[src/rtl/alu_ctrl_pkg.sv]
// Shared constants, state encoding and helpers for the ALU issue/writeback sequencer.
// Opcode/cond field values match the instruction word layout consumed by alu_issue_ctrl.
package alu_ctrl_pkg;

    localparam int ALU_DATA_W = 16;
    localparam int ALU_REG_AW = 3;

    localparam logic [3:0] OP_ADD = 4'b0000;
    localparam logic [3:0] OP_ADI = 4'b0001;
    localparam logic [3:0] OP_NDU = 4'b0010;

    localparam logic [1:0] CND_ALW = 2'b00;
    localparam logic [1:0] CND_C   = 2'b01;
    localparam logic [1:0] CND_Z   = 2'b10;
    localparam logic [1:0] CND_ILL = 2'b11;

    typedef enum logic [1:0] {
        IDLE = 2'd0,
        READ = 2'd1,
        EXEC = 2'd2,
        WB   = 2'd3
    } state_t;

    function automatic logic [ALU_DATA_W-1:0] sext6(input logic [5:0] imm6);
        return {{(ALU_DATA_W-6){imm6[5]}}, imm6};
    endfunction

endpackage

[src/rtl/cond_eval.sv]
// Combinational decode of opcode/cond against the architectural flags.
// ADI ignores its cond bits (they overlap imm6) and always executes.
module cond_eval
    import alu_ctrl_pkg::*;
(
    input  logic [1:0] cond_i,
    input  logic [3:0] opcode_i,
    input  logic       flag_c_i,
    input  logic       flag_z_i,
    output logic       exec_en_o,
    output logic       illegal_o
);

    always_comb begin
        exec_en_o = 1'b0;
        illegal_o = 1'b0;
        case (opcode_i)
            OP_ADD, OP_NDU: begin
                case (cond_i)
                    CND_ALW: exec_en_o = 1'b1;
                    CND_C:   exec_en_o = flag_c_i;
                    CND_Z:   exec_en_o = flag_z_i;
                    default: illegal_o = 1'b1;
                endcase
            end
            OP_ADI:  exec_en_o = 1'b1;
            default: illegal_o = 1'b1;
        endcase
    end

endmodule

[src/rtl/alu_issue_ctrl.sv]
// Issue/writeback sequencer in front of an external combinational ALU: reads operands,
// drives the ALU, then conditionally writes the result back and updates the C/Z flags.
//
// Handshake: an instruction transfers on a rising edge where instr_valid and instr_ready
// are both high; instr_ready is high only in IDLE, and the source must hold instr until then.
module alu_issue_ctrl
    import alu_ctrl_pkg::*;
#(
    parameter int DATA_W = ALU_DATA_W,
    parameter int REG_AW = ALU_REG_AW
) (
    input  logic              clk,
    input  logic              rst_n,
    input  logic              instr_valid,
    output logic              instr_ready,
    input  logic [15:0]       instr,
    output logic [REG_AW-1:0] rf_ra_addr,
    output logic [REG_AW-1:0] rf_rb_addr,
    input  logic [DATA_W-1:0] rf_ra_data,
    input  logic [DATA_W-1:0] rf_rb_data,
    output logic [DATA_W-1:0] alu_a,
    output logic [DATA_W-1:0] alu_b,
    output logic              alu_op,
    input  logic [DATA_W-1:0] alu_res,
    input  logic              alu_cout,
    output logic              rf_we,
    output logic [REG_AW-1:0] rf_waddr,
    output logic [DATA_W-1:0] rf_wdata,
    output logic              flag_c,
    output logic              flag_z,
    output logic              done,
    output logic              skipped,
    output logic              illegal,
    output state_t            dbg_state_o
);

    state_t              state_q;
    logic [15:0]         instr_q;
    logic [DATA_W-1:0]   alu_a_q;
    logic [DATA_W-1:0]   alu_b_q;
    logic                alu_op_q;
    logic                rf_we_q;
    logic [REG_AW-1:0]   rf_waddr_q;
    logic [DATA_W-1:0]   rf_wdata_q;
    logic                flag_c_q;
    logic                flag_z_q;
    logic                done_q;
    logic                skipped_q;
    logic                illegal_q;

    logic [3:0]          opcode_q;
    logic                is_adi;
    logic [2:0]          dest_d;
    logic [DATA_W-1:0]   imm_ext;
    logic [15:0]         cond_src;
    logic                cond_exec_en;
    logic                cond_illegal;

    assign opcode_q = instr_q[15:12];
    assign is_adi   = (opcode_q == OP_ADI);
    assign dest_d   = is_adi ? instr_q[8:6] : instr_q[5:3];
    assign imm_ext  = DATA_W'(sext6(instr_q[5:0]));

    // In IDLE the decoder looks at the offered word (legality); afterwards at the latched one.
    assign cond_src = (state_q == IDLE) ? instr : instr_q;

    cond_eval u_cond_eval (
        .cond_i    (cond_src[1:0]),
        .opcode_i  (cond_src[15:12]),
        .flag_c_i  (flag_c_q),
        .flag_z_i  (flag_z_q),
        .exec_en_o (cond_exec_en),
        .illegal_o (cond_illegal)
    );

    always_ff @(posedge clk or negedge rst_n) begin
        if (!rst_n) begin
            state_q    <= IDLE;
            instr_q    <= '0;
            alu_a_q    <= '0;
            alu_b_q    <= '0;
            alu_op_q   <= 1'b0;
            rf_we_q    <= 1'b0;
            rf_waddr_q <= '0;
            rf_wdata_q <= '0;
            flag_c_q   <= 1'b0;
            flag_z_q   <= 1'b0;
            done_q     <= 1'b0;
            skipped_q  <= 1'b0;
            illegal_q  <= 1'b0;
        end else begin
            done_q    <= 1'b0;
            rf_we_q   <= 1'b0;
            skipped_q <= 1'b0;
            illegal_q <= 1'b0;
            case (state_q)
                IDLE: begin
                    if (instr_valid) begin
                        instr_q <= instr;
                        if (cond_illegal) begin
                            state_q   <= WB;
                            done_q    <= 1'b1;
                            illegal_q <= 1'b1;
                        end else begin
                            state_q <= READ;
                        end
                    end
                end
                READ: begin
                    alu_a_q  <= rf_ra_data;
                    alu_b_q  <= is_adi ? imm_ext : rf_rb_data;
                    alu_op_q <= (opcode_q == OP_NDU);
                    state_q  <= EXEC;
                end
                EXEC: begin
                    // Result, write strobe and flags all land together in the WB cycle; the
                    // condition uses flags as left by the previous instruction.
                    state_q <= WB;
                    done_q  <= 1'b1;
                    if (cond_exec_en) begin
                        rf_we_q    <= 1'b1;
                        rf_waddr_q <= REG_AW'(dest_d);
                        rf_wdata_q <= alu_res;
                        flag_z_q   <= (alu_res == '0);
                        if (!alu_op_q) begin
                            flag_c_q <= alu_cout;
                        end
                    end else begin
                        skipped_q <= 1'b1;
                    end
                end
                WB: begin
                    state_q <= IDLE;
                end
                default: begin
                    state_q <= IDLE;
                end
            endcase
        end
    end

    assign instr_ready = (state_q == IDLE);
    assign rf_ra_addr  = REG_AW'(instr_q[11:9]);
    assign rf_rb_addr  = REG_AW'(instr_q[8:6]);
    assign alu_a       = alu_a_q;
    assign alu_b       = alu_b_q;
    assign alu_op      = alu_op_q;
    assign rf_we       = rf_we_q;
    assign rf_waddr    = rf_waddr_q;
    assign rf_wdata    = rf_wdata_q;
    assign flag_c      = flag_c_q;
    assign flag_z      = flag_z_q;
    assign done        = done_q;
    assign skipped     = skipped_q;
    assign illegal     = illegal_q;
    assign dbg_state_o = state_q;

endmodule

[config.mk]
export PLATFORM = ihp-sg13g2
export DESIGN_NAME = alu_issue_ctrl
export DESIGN_NICKNAME = d
export VERILOG_FILES = /design/src/rtl/alu_ctrl_pkg.sv /design/src/rtl/cond_eval.sv /design/src/rtl/alu_issue_ctrl.sv
export SDC_FILE = /design/constraint.sdc
export NUM_CORES = 1
export LEC_CHECK = 0
export BUFFER_PORTS_ARGS = -buffer_cell sg13g2_buf_2
export CELL_PAD_IN_SITES_DETAIL_PLACEMENT = 0
export CELL_PAD_IN_SITES_GLOBAL_PLACEMENT = 1
export CORE_UTILIZATION = 30
export CTS_CLUSTER_DIAMETER = 80
export DETAILED_ROUTE_END_ITERATION = 8
export GPL_ROUTABILITY_DRIVEN = 0
export PLACE_DENSITY_LB_ADDON = 0.1
export SETUP_SLACK_MARGIN = 0.3
export SYNTH_ARGS = -nofsm -noshare
export SYNTH_HDL_FRONTEND = slang
export SYNTH_SLANG_ARGS = --single-unit
[constraint.sdc]
create_clock -name clk -period 2.49 [get_ports clk]
set_input_delay 0.747 -clock clk [delete_from_list [all_inputs] [get_ports clk]]
set_output_delay 0.747 -clock clk [all_outputs]
set_load 0.05 [all_outputs]
==> summary.md, run 1 <==
| Metric | Value |
|---|---|
| Status | finished with violations |
| Failing checks | max-fanout violations |
| Initial Utilization | 30.99% |
| Layout net count | 473 |
| Synth Net Count | 311 |
| Residual DRC | 0 |
| Clock network power share | 22.4% |
| Grt peak-use layer | Metal2 |
| Share of cells above drive strength 1 | 38.57% |
| Seq cells post-synth | 76 |
| Max_cap viols | 0 |
| Kind of critical path | reg -> out |
| Slowest-stage cell, CP | or2_1 |
| CTS root buf | buf_8 |
| Reg-to-reg critical path endpoint | rf_wdata[8]$_DFFE_PN0P_ |
| Fmax | 578.4 MHz |
| CTS max path bufs | 2 |
| Leak | 752.8 nW |
| IO buf count | 134 |
| Cell Area, Synth | 0.005891 mm^2 |
| Hold path start | alu_b[8]$_DFFE_PN0P_ |
| N_diodes | 0 |
| # setup viols final | 0 |
| Vias in the first global route | 2,734 |
| Initial antenna violation count | 0 |
| Post-DP Area | 0.007125 mm^2 |
| Setup skew after layout | 0.003532 ns |
| Switching Share | 31.31% |
| Final antenna-violating net count | 0 |
| Crit path required time | 1.74 ns |
| GR Util Metal4 | 0% |
| Crit. End Element | output pin |
| Total global-route track usage | 5.922% |
| Die X | 175.1 um |
| Reg2reg path depth | 7 |
| HP Class | reg -> reg |
| Max-slew violation count | 0 |
| Synthesized area per cell | 24.24 um^2 |
| Clk pin slew, worst setup/hold paths | 0.03 ns |
| R2R Path Start | dbg_state_o[1]$_DFFE_PN0P_ |
| Final period utilization | 69.44% |
| R2R setup slack | 0.90 ns |
| Metal2 GRT Util | 13.70% |
| Gate count of the mapped netlist | 243 |
| Pwr Total | 6.128 mW |
| Startpoint types | flip-flop |
| Buffer count from post-CTS setup fixing | 0 |
| I/O pin cnt | 135 |
| Num rows | 36 |
| Max incr delay on CP | 0.25 ns |
| H-tree levels | 4 |
| Count of cell types in the netlist | 22 |
| Max_slew headroom | 87.59% |
| Switching power | 1.919 mW |
| Max-fanout violation count | 1 |
| Die area | 0.03067 mm^2 |
| Worst-path maximum fanout | 7 |
| Sequential cell area fraction in the yosys report | 63.20% |
| P&R area growth vs syn | 34.03% |
| Hold_buf cts | 0 |
| Int Pwr | 4.208 mW |
| Well Taps | 0 |
| Total wire length | 13.05 mm |
| # clock sinks | 76 |
| Pwr Density | 776.0 mW/mm^2 |
| Clock Latency Late Sink | 0.29 ns |
| Fillers | 1,151 |
| WP data arrival | 0.98 ns |
| Yosys Warn Count | 1 |
| Drt wl/cell | 32.05 um |
| Grt total ovfl | 0 |
| Largest net degree at the start of global routing | 17 |
| CTS tree | built |
| Crit path launch | dbg_state_o[1]$_DFFE_PN0P_ |
| TritonCTS Buffers | 17 |
| CTS resizes | 0 |
| Finished Cell Area | 0.007896 mm^2 |
| Hold Path Sink | alu_b[8]$_DFFE_PN0P_ |
| Vias | 2,330 |
| Seq pwr share | 43.7% |
| Slew @ Worst Pin | 0.3113 ns |
| Crit-path cells | or2_1 > inv_8 > buf_2 |
| DR pass1 iterations | 4 |
| Setup_tns | 0 ns |
| RSZ-0062 raised after global routing | false |
| Worst hold stages | 2 |
| First-pass GRT wire length | 19.94 mm |
| Die H | 175.1 um |
| Period minus WS final | 1.729 ns |
| Final hold vios | 0 |
| Initial DRC Count | 95 |
| DPL Wire Length | 10.50 mm |
| VDD IR-drop max | 4.898 mV |
| Core area | 0.01901 mm^2 |
| Vias per cell | 5.725 |
| Global-route Metal3 utilization | 10.32% |
| Comb pwr share | 33.9% |
==> cells in the mapped netlist, drive strengths merged <==
library cell	number	area, um^2
dfrbpq	76	3723
mux2	69	1257
a21oi	32	295.7
buf	19	186.9
nor2	16	116.1
nor4	5	54.43
inv	4	34.47
nand2b	4	36.29
nand3b	3	38.10
nor2b	3	27.22
o21ai	3	27.22
nand2	2	14.52
nand4	2	21.77
a21o	1	12.70
and2	1	9.072
and3	1	12.70
and4	1	14.52
or2	1	9.072
==> power groups by stage <==
stage / combinational (mW) / clock (mW) / sequential (mW)
after floorplan: 0.831 / 0 / 3.37
after global placement: 2.12 / 0 / 2.70
after detailed placement: 2.12 / 0 / 2.70
after CTS: 2.12 / 1.40 / 2.69
after global routing: 2.22 / 1.44 / 2.74
final: 2.08 / 1.37 / 2.68
==> cells in the final DEF, fill, tap and decap left out <==
| master | count |
|---|---|
| a21o_1 | 1 |
| a21oi_1 | 31 |
| a21oi_2 | 1 |
| and2_1 | 1 |
| and3_1 | 1 |
| and4_1 | 1 |
| buf_1 | 27 |
| buf_16 | 16 |
| buf_2 | 135 |
| buf_8 | 1 |
| dfrbpq_1 | 76 |
| inv_1 | 7 |
| inv_8 | 1 |
| mux2_1 | 66 |
| mux2_2 | 3 |
| nand2_1 | 2 |
| nand2b_1 | 4 |
| nand3b_1 | 3 |
| nand4_1 | 2 |
| nor2_1 | 16 |
| nor2b_1 | 3 |
| nor4_1 | 5 |
| o21ai_1 | 3 |
| or2_1 | 1 |
==> worst max-delay path by stage <==
stage	endpoint	slack, ns	cells after the start
4_1_cts	instr_ready	0.73	3
5_1_grt	instr_ready	0.67	3
6_report	instr_ready	0.76	3
2_1_floorplan	rf_waddr[2]$_DFFE_PN0P_	0.81	6
3_5_place_dp	rf_wdata[13]$_DFFE_PN0P_	0.49	7
3_3_place_gp	rf_wdata[7]$_DFFE_PN0P_	0.52	7
==> cells by family after synthesis <==
family,after synthesis,synth area share (%)
and+or+nand+nor,39,6.006
AOI/OAI and AO/OA,36,5.698
muxes,69,21.34
DFF,76,63.20
buffers and inverters,23,3.757
==> cell type report <==
cell class,instances,area [um^2],share of cell area [%]
flip-flops and latches,76,3723,47.15
multi-input cells,144,1947,24.66
repair buffers,162,1421,17.99
clock buffers,17,749.3,9.490
inverters,4,34.47,0.4366
clock inverters,4,21.77,0.2757
==> layer usage <==
| layer | wire length [um] | up-vias |
|---|---|---|
| Metal1 | - | 1246 |
| Metal4 | 38 | 0 |
| Metal2 | 6817 | 1073 |
| Metal3 | 6191 | 11 |
| Metal5 | 0 | - |
==> state kept, by name, indices dropped and copies added, names as in the netlist <==
register     count
alu_a           16
flag_c           1
rf_waddr         3
alu_op           1
rf_we            1
rf_wdata        16
flag_z           1
skipped          1
done             1
instr_q         16
alu_b           16
dbg_state_o      2
illegal          1
==> critical path: cells and delay by family (launching register included) <==
kind,cells,cell delay [ns]
buf+inv,2,0.20
simple gates,1,0.25
flops,1,0.24
==> stage by stage <==
stage | std cells | hold WS, ns | setup WS (ns) | util (%)
2_1_floorplan | 243 | 0.2836 | 0.8146 | -
3_3_place_gp | 386 | 0.2941 | 0.5248 | 37.49
3_5_place_dp | 386 | 0.2926 | 0.4876 | 37.49
4_1_cts | 407 | 0.3030 | 0.7266 | 41.54
5_1_grt | 407 | 0.3211 | 0.6722 | 41.54
6_report | 407 | 0.3024 | 0.7610 | 41.54
No activity file was read; power rests on OpenSTA's default activity.
==> inputs of run 2 (changes only) <==
==> constraint.sdc (replaced) <==
create_clock -name clk -period 1.5 [get_ports clk]
set_input_delay 0.45 -clock clk [delete_from_list [all_inputs] [get_ports clk]]
set_output_delay 0.45 -clock clk [all_outputs]
set_load 0.05 [all_outputs]
==> summary.md, run 2 (synthesis gave the netlist of run 1 again) <==
| Metric | Value |
|---|---|
| P&R area growth vs syn | 43.24% |
| DPL Wire Length | 10.72 mm |
| Initial Utilization | 30.99% |
| Metal4 WL | 2 um |
| Well Taps | 0 |
| CTS tree | built |
| Share of cells above drive strength 1 | 41.82% |
| Initial antenna violation count | 0 |
| Kind of critical path | reg -> reg |
| Failing checks | max-fanout violations |
| Startpoint types | flip-flop |
| Hold Path Sink | alu_b[8]$_DFFE_PN0P_ |
| Largest net degree at the start of global routing | 17 |
| Grt total ovfl | 0 |
| Hold_buf cts | 0 |
| H-tree levels | 4 |
| Num rows | 36 |
| Final antenna-violating net count | 0 |
| IO buf count | 134 |
| Die H | 175.1 um |
| WP data arrival | 1.44 ns |
| I/O pin cnt | 135 |
| Max_slew headroom | 90.28% |
| Die area | 0.03067 mm^2 |
| Max-fanout violation count | 1 |
| Finished Cell Area | 0.008439 mm^2 |
| Commonest non-fill, non-tap cell in the layout | buf_2 |
| CTS root buf | buf_8 |
| Crit. End Element | flip-flop |
| R2R Path Start | dbg_state_o[1]$_DFFE_PN0P_ |
| Vias per cell | 5.386 |
| Setup skew after layout | 0.004243 ns |
| Core area | 0.01901 mm^2 |
| First-pass GRT wire length | 19.75 mm |
| R2R setup slack | 0.23 ns |
| Residual DRC | 0 |
| Drt wl/cell | 29.93 um |
| # setup viols final | 0 |
| Period minus WS final | 1.266 ns |
| CTS max path bufs | 2 |
| Post-DP Area | 0.007305 mm^2 |
| Worst-path maximum fanout | 8 |
| Layout net count | 495 |
| Final period utilization | 84.43% |
| Total global-route track usage | 5.922% |
| Reg2reg path depth | 7 |
| Wire length on Metal2 | 6.941 mm |
| HP Class | reg -> reg |
| N_diodes | 0 |
| Crit path required time | 1.67 ns |
| Fmax | 789.6 MHz |
| Leak | 725.1 nW |
| Clk pin slew, worst setup/hold paths | 0.03 ns |
| Slew @ Worst Pin | 0.2438 ns |
| Vias | 2,370 |
| Max-slew violation count | 0 |
| Worst hold stages | 2 |
| Most frequent cells in the layout | buf_2 (141), dfrbpq_1 (74), mux2_1 (66) |
| TritonCTS Buffers | 17 |
| Metal3 wire length | 6.226 mm |
| Clock Latency Late Sink | 0.29 ns |
| VDD IR-drop max | 8.124 mV |
| # clock sinks | 76 |
| Pwr Density | 1264 mW/mm^2 |
| Status | finished with violations |
| Setup_tns | 0 ns |
| Reg-to-reg critical path endpoint | rf_wdata[6]$_DFFE_PN0P_ |
| Max_cap viols | 0 |
| DR pass1 iterations | 4 |
| Total wire length | 13.17 mm |
| Final hold vios | 0 |
| Hold path start | alu_b[8]$_DFFE_PN0P_ |
| Initial DRC Count | 52 |
| RSZ-0062 raised after global routing | true |
| Vias in the first global route | 2,700 |
| Die X | 175.1 um |
-- run 2: layer usage --
metal   share of wire (%)  vias up  track usage, %
Metal1                  -     1300               -
Metal2                 53     1068           14.11
Metal3                 47        2           10.00
Metal4              0.015        0               0
Metal5                  0        -               0
-- run 2: how the worst max path moves through the flow --
stage | slack, ns | start | end | cells after the start
floorplan | 0.14 | dbg_state_o[0]$_DFFE_PN0P_ | rf_waddr[2]$_DFFE_PN0P_ | 8
detailed placement | 0.02 | instr[14] | rf_wdata[1]$_DFFE_PN0P_ | 8
finish | 0.23 | dbg_state_o[1]$_DFFE_PN0P_ | rf_wdata[6]$_DFFE_PN0P_ | 7
global route | 0.19 | dbg_state_o[0]$_DFFE_PN0P_ | rf_wdata[8]$_DFFE_PN0P_ | 7
CTS | 0.25 | dbg_state_o[1]$_DFFE_PN0P_ | instr_ready | 3
global placement | 0.01 | instr[14] | rf_wdata[7]$_DFFE_PN0P_ | 8
-- run 2: what timing repair did --
action | in CTS | in global routing
resized for setup | 9 | 15
setup buffers | 10 | 2
pin swaps | 1 | 2
endpoints found under the setup margin | 23 | 41
-- run 2: final cells by class --
cell class,count,area (um^2)
inverters,4,34.47
clock inverters,4,21.77
multi-input cells,144,1987
repair buffers,184,1840
fillers,1157,10570
clock buffers,28,829.2
flip-flops and latches,76,3727
-- run 2: per-stage QoR --
| step | utilization (%) | setup WS, ns | total power, mW | std cells | hold WS (ns) |
|---|---|---|---|---|---|
| after global routing | 44.40 | 0.1865 | 11.14 | 440 | 0.3142 |
| final | 44.40 | 0.2336 | 10.67 | 440 | 0.3018 |
| after floorplan | - | 0.1429 | 6.990 | 243 | 0.2836 |
| after detailed placement | 38.43 | 0.02364 | 8.102 | 396 | 0.2918 |
| after CTS | 43.80 | 0.2501 | 10.67 | 438 | 0.3055 |
| after global placement | 38.43 | 0.01356 | 8.101 | 396 | 0.2858 |
-- run 2: worst max-delay path: stages, from the launching register on --
cell and delay [ns]:
dfrbpq_2 0.19, or2_2 0.19, mux2_2 0.17, nand4_1 0.16, a21oi_2 0.11, buf_8 0.11
buf_16 0.08, mux2_1 0.15
-- run 2: power by group --
group / internal (mW) / switching [mW]
clock: 1.68 / 0.700
sequential: 4.09 / 0.338
combinational: 1.59 / 2.26
==> inputs of run 3 (changes only) <==
--- a/config.mk
+++ b/config.mk
@@ -5,6 +5,7 @@
 export SDC_FILE = /design/constraint.sdc
 export NUM_CORES = 1
 export LEC_CHECK = 0
+export ABC_AREA = 1
 export BUFFER_PORTS_ARGS = -buffer_cell sg13g2_buf_2
 export CELL_PAD_IN_SITES_DETAIL_PLACEMENT = 0
 export CELL_PAD_IN_SITES_GLOBAL_PLACEMENT = 1
==> constraint.sdc (replaced) <==
create_clock -name clk -period 1.1 [get_ports clk]
set_input_delay 0.33 -clock clk [delete_from_list [all_inputs] [get_ports clk]]
set_output_delay 0.33 -clock clk [all_outputs]
set_load 0.05 [all_outputs]
==> summary.md, run 3 <==
| Metric | Value |
|---|---|
| Synth top area share | 62.91% |
| Post-synth top cells | dfrbpq_1 (76), nand2_1 (51), inv_1 (45), o21ai_1 (32), mux2_1 (26) |
| Gate count of the mapped netlist | 314 |
| Switching power | 5.120 mW |
| Seq cells post-synth | 76 |
| Share of cells above drive strength 1 | 50.77% |
| Initial antenna violation count | 0 |
| Count of cell types in the netlist | 22 |
| Synthesized area per cell | 18.85 um^2 |
| N_diodes | 0 |
| Seq pwr share | 36.9% |
| Well Taps | 0 |
| Placed cell count | 484 |
| Die H | 175.5 um |
| Final period utilization | 120.5% |
| Clock Latency Late Sink | 0.30 ns |
| CTS root buf | buf_8 |
| Pwr Total | 17.08 mW |
| First-pass GRT wire length | 22.33 mm |
| Vias | 2,904 |
| Metal4 WL | 163 um |
| RSZ-0062 raised after global routing | true |
| Die X | 175.5 um |
| Largest net degree at the start of global routing | 17 |
| Comb pwr share | 44.0% |
| Crit. End Element | flip-flop |
| Metal3 wire length | 6.396 mm |
| Slew @ Worst Pin | 0.2460 ns |
| Failing checks | max-fanout violations, negative setup slack |
| Max-fanout violation count | 1 |
| Total global-route track usage | 6.684% |
| Top-count cell post-synth | dfrbpq_1 |
| Fmax | 754.4 MHz |
| Top post-synthesis cells by area | dfrbpq_1 (63%), mux2_1 (8.0%), nand2_1 (6.3%) |
| # setup viols final | 26 |
| Final antenna-violating net count | 0 |
| CTS max path bufs | 2 |
| Worst Slack Setup Final | -0.2256 ns |
| Grt total ovfl | 0 |
| Cell Area, Synth | 0.005919 mm^2 |
| Vias per cell | 4.981 |
| Most frequent cells in the layout | buf_8 (96), buf_1 (85), buf_2 (79) |
| Status | finished with violations |
| Initial Utilization | 31.03% |
| Hold_buf cts | 0 |
| TritonCTS Buffers | 17 |
| Worst-path maximum fanout | 3 |
| Multi-input gate area | 0.001874 mm^2 |
| Clk pin slew, worst setup/hold paths | 0.03 ns |
| Crit-path cells | nor2_2 > buf_1 > buf_1 > buf_1 > buf_1 > buf_1 > buf_1 > buf_1 > buf_1 > buf_1 > buf_2 > buf_2 > buf_1 > a22oi_1 |
| DR pass1 iterations | 4 |
| Initial DRC Count | 106 |
| IO buf count | 134 |
| Final std cells w/o fill | 583 |
| Fillers | 1,042 |
| Max_cap viols | 0 |
| Max-slew violation count | 0 |
| Period minus WS final | 1.326 ns |
| # clock sinks | 76 |
| Pwr Density | 1628 mW/mm^2 |
| Residual DRC | 0 |
| Commonest non-fill, non-tap cell in the layout | buf_8 |
| Most repeated library cell on the critical path | buf_1 |
| Register area | 0.003837 mm^2 |
| Num rows | 36 |
| Final hold vios | 0 |
| Leak | 649.8 nW |
| Slowest-stage cell, CP | dfrbpq_2 |
| Layout net count | 638 |
| Total wire length | 14.94 mm |
| Setup skew after layout | 0.005911 ns |
| Die area | 0.03079 mm^2 |
| Yosys Warn Count | 1 |
| Switching Share | 29.98% |
| Setup_tns | -3.815 ns |
| Fin util | 55.00% |
| Startpoint types | flip-flop |
| Int Pwr | 11.96 mW |
| Crit path required time | 1.27 ns |
| I/O pin cnt | 135 |
| HP Class | in -> reg |
| Max_slew headroom | 90.19% |
| H-tree levels | 4 |
| Dpl ws | -0.2407 ns |
| P&R area growth vs syn | 77.25% |
| Kind of critical path | reg -> reg |
| Largest area contributor in the netlist | dfrbpq_1 |
| WP data arrival | 1.50 ns |
| CTS tree | built |
| DPL Wire Length | 10.84 mm |
| Core area | 0.01907 mm^2 |
| Synth Net Count | 382 |
| Vias in the first global route | 3,205 |
| Sequential cell area fraction in the yosys report | 62.91% |
| Max incr delay on CP | 0.19 ns |
| Drt wl/cell | 25.63 um |
| Primary FF master, synth | dfrbpq_1 |
| Wire length on Metal2 | 8.380 mm |
| VDD IR-drop max | 65.65 mV |
| Clock network power share | 19.1% |
run 3: cell types whose count changed in the layout (fill, tap and decap cells not counted), moves of 40 or more:
cell      before  now
buf_2        141   79
buf_1         43   85
mux2_1        66   26
buf_8          6   96
dfrbpq_1      74   13
nand2_1        0   42
dfrbpq_2       2   63
run 3: cells by family after synthesis:
family	count (synthesis)	synth area share, %
AO/OA/AOI/OAI	60	9.833
buffers and inverters	64	6.990
flip-flops	76	62.91
multiplexers	26	7.971
AND/OR/NAND/NOR	88	12.29
run 3: worst paths after layout:
path                                              end  cells after the start  slack (ns)                        from
max in group asynchronous       alu_b[10]$_DFFE_PN0P_                      2        0.49                       rst_n
hold reg to reg                instr_q[1]$_DFFE_PN0P_                      2        0.29      instr_q[1]$_DFFE_PN0P_
setup / recovery           dbg_state_o[1]$_DFFE_PN0P_                     14       -0.23  dbg_state_o[0]$_DFFE_PN0P_
min in group asynchronous      instr_q[1]$_DFFE_PN0P_                      1        0.30                       rst_n
setup reg to reg           dbg_state_o[1]$_DFFE_PN0P_                     14       -0.23  dbg_state_o[0]$_DFFE_PN0P_
hold / removal                     flag_c$_DFFE_PN0P_                      3        0.21                    alu_cout
run 3: per-stage QoR:
step	instance area, um^2	hold slack (ns)
floorplan	6062	0.2675
global placement	7682	0.2784
detailed placement	7682	0.2816
CTS	10200	0.1885
global route	10490	0.1821
finish	10490	0.2080
run 3: power groups by stage:
stage               logic, mW  clock network [mW]  registers, mW
floorplan                1.95                   0           7.45
global placement         5.01                   0           5.95
detailed placement       5.03                   0           5.95
finish                   7.52                3.25           6.31
CTS                      7.18                3.32           6.30
global route             7.97                3.44           6.41
run 3: final cells by class:
class                           instances  area share, %
Clock buffer                           28          7.904
Clock inverter                          4         0.2075
Inverter                               45          2.439
Multi-Input combinational cell        174          17.87
Sequential cell                        76          36.58
Timing Repair Buffer                  256          35.01
run 3: repair_timing:
item,CTS,global route
setup endpoints to repair,142,142
pin swaps,9,10
resized for setup,222,29
setup buffers,55,12
run 3: routing by layer:
metal | up-vias | part of all wire (%) | GRT usage (%)
Metal1 | 1614 | - | -
Metal2 | 1262 | 56 | 17.01
Metal3 | 28 | 43 | 10.31
Metal4 | 0 | 1.1 | 0.1759
Metal5 | - | 0 | 0
run 3: worst max-delay path, delay by kind of cell (launching register included):
kind	cells	cell delay, ns
DFF	1	0.19
buffers and inverters	12	0.86
AOI/OAI and AO/OA	1	0.06
and+or+nand+nor	1	0.09
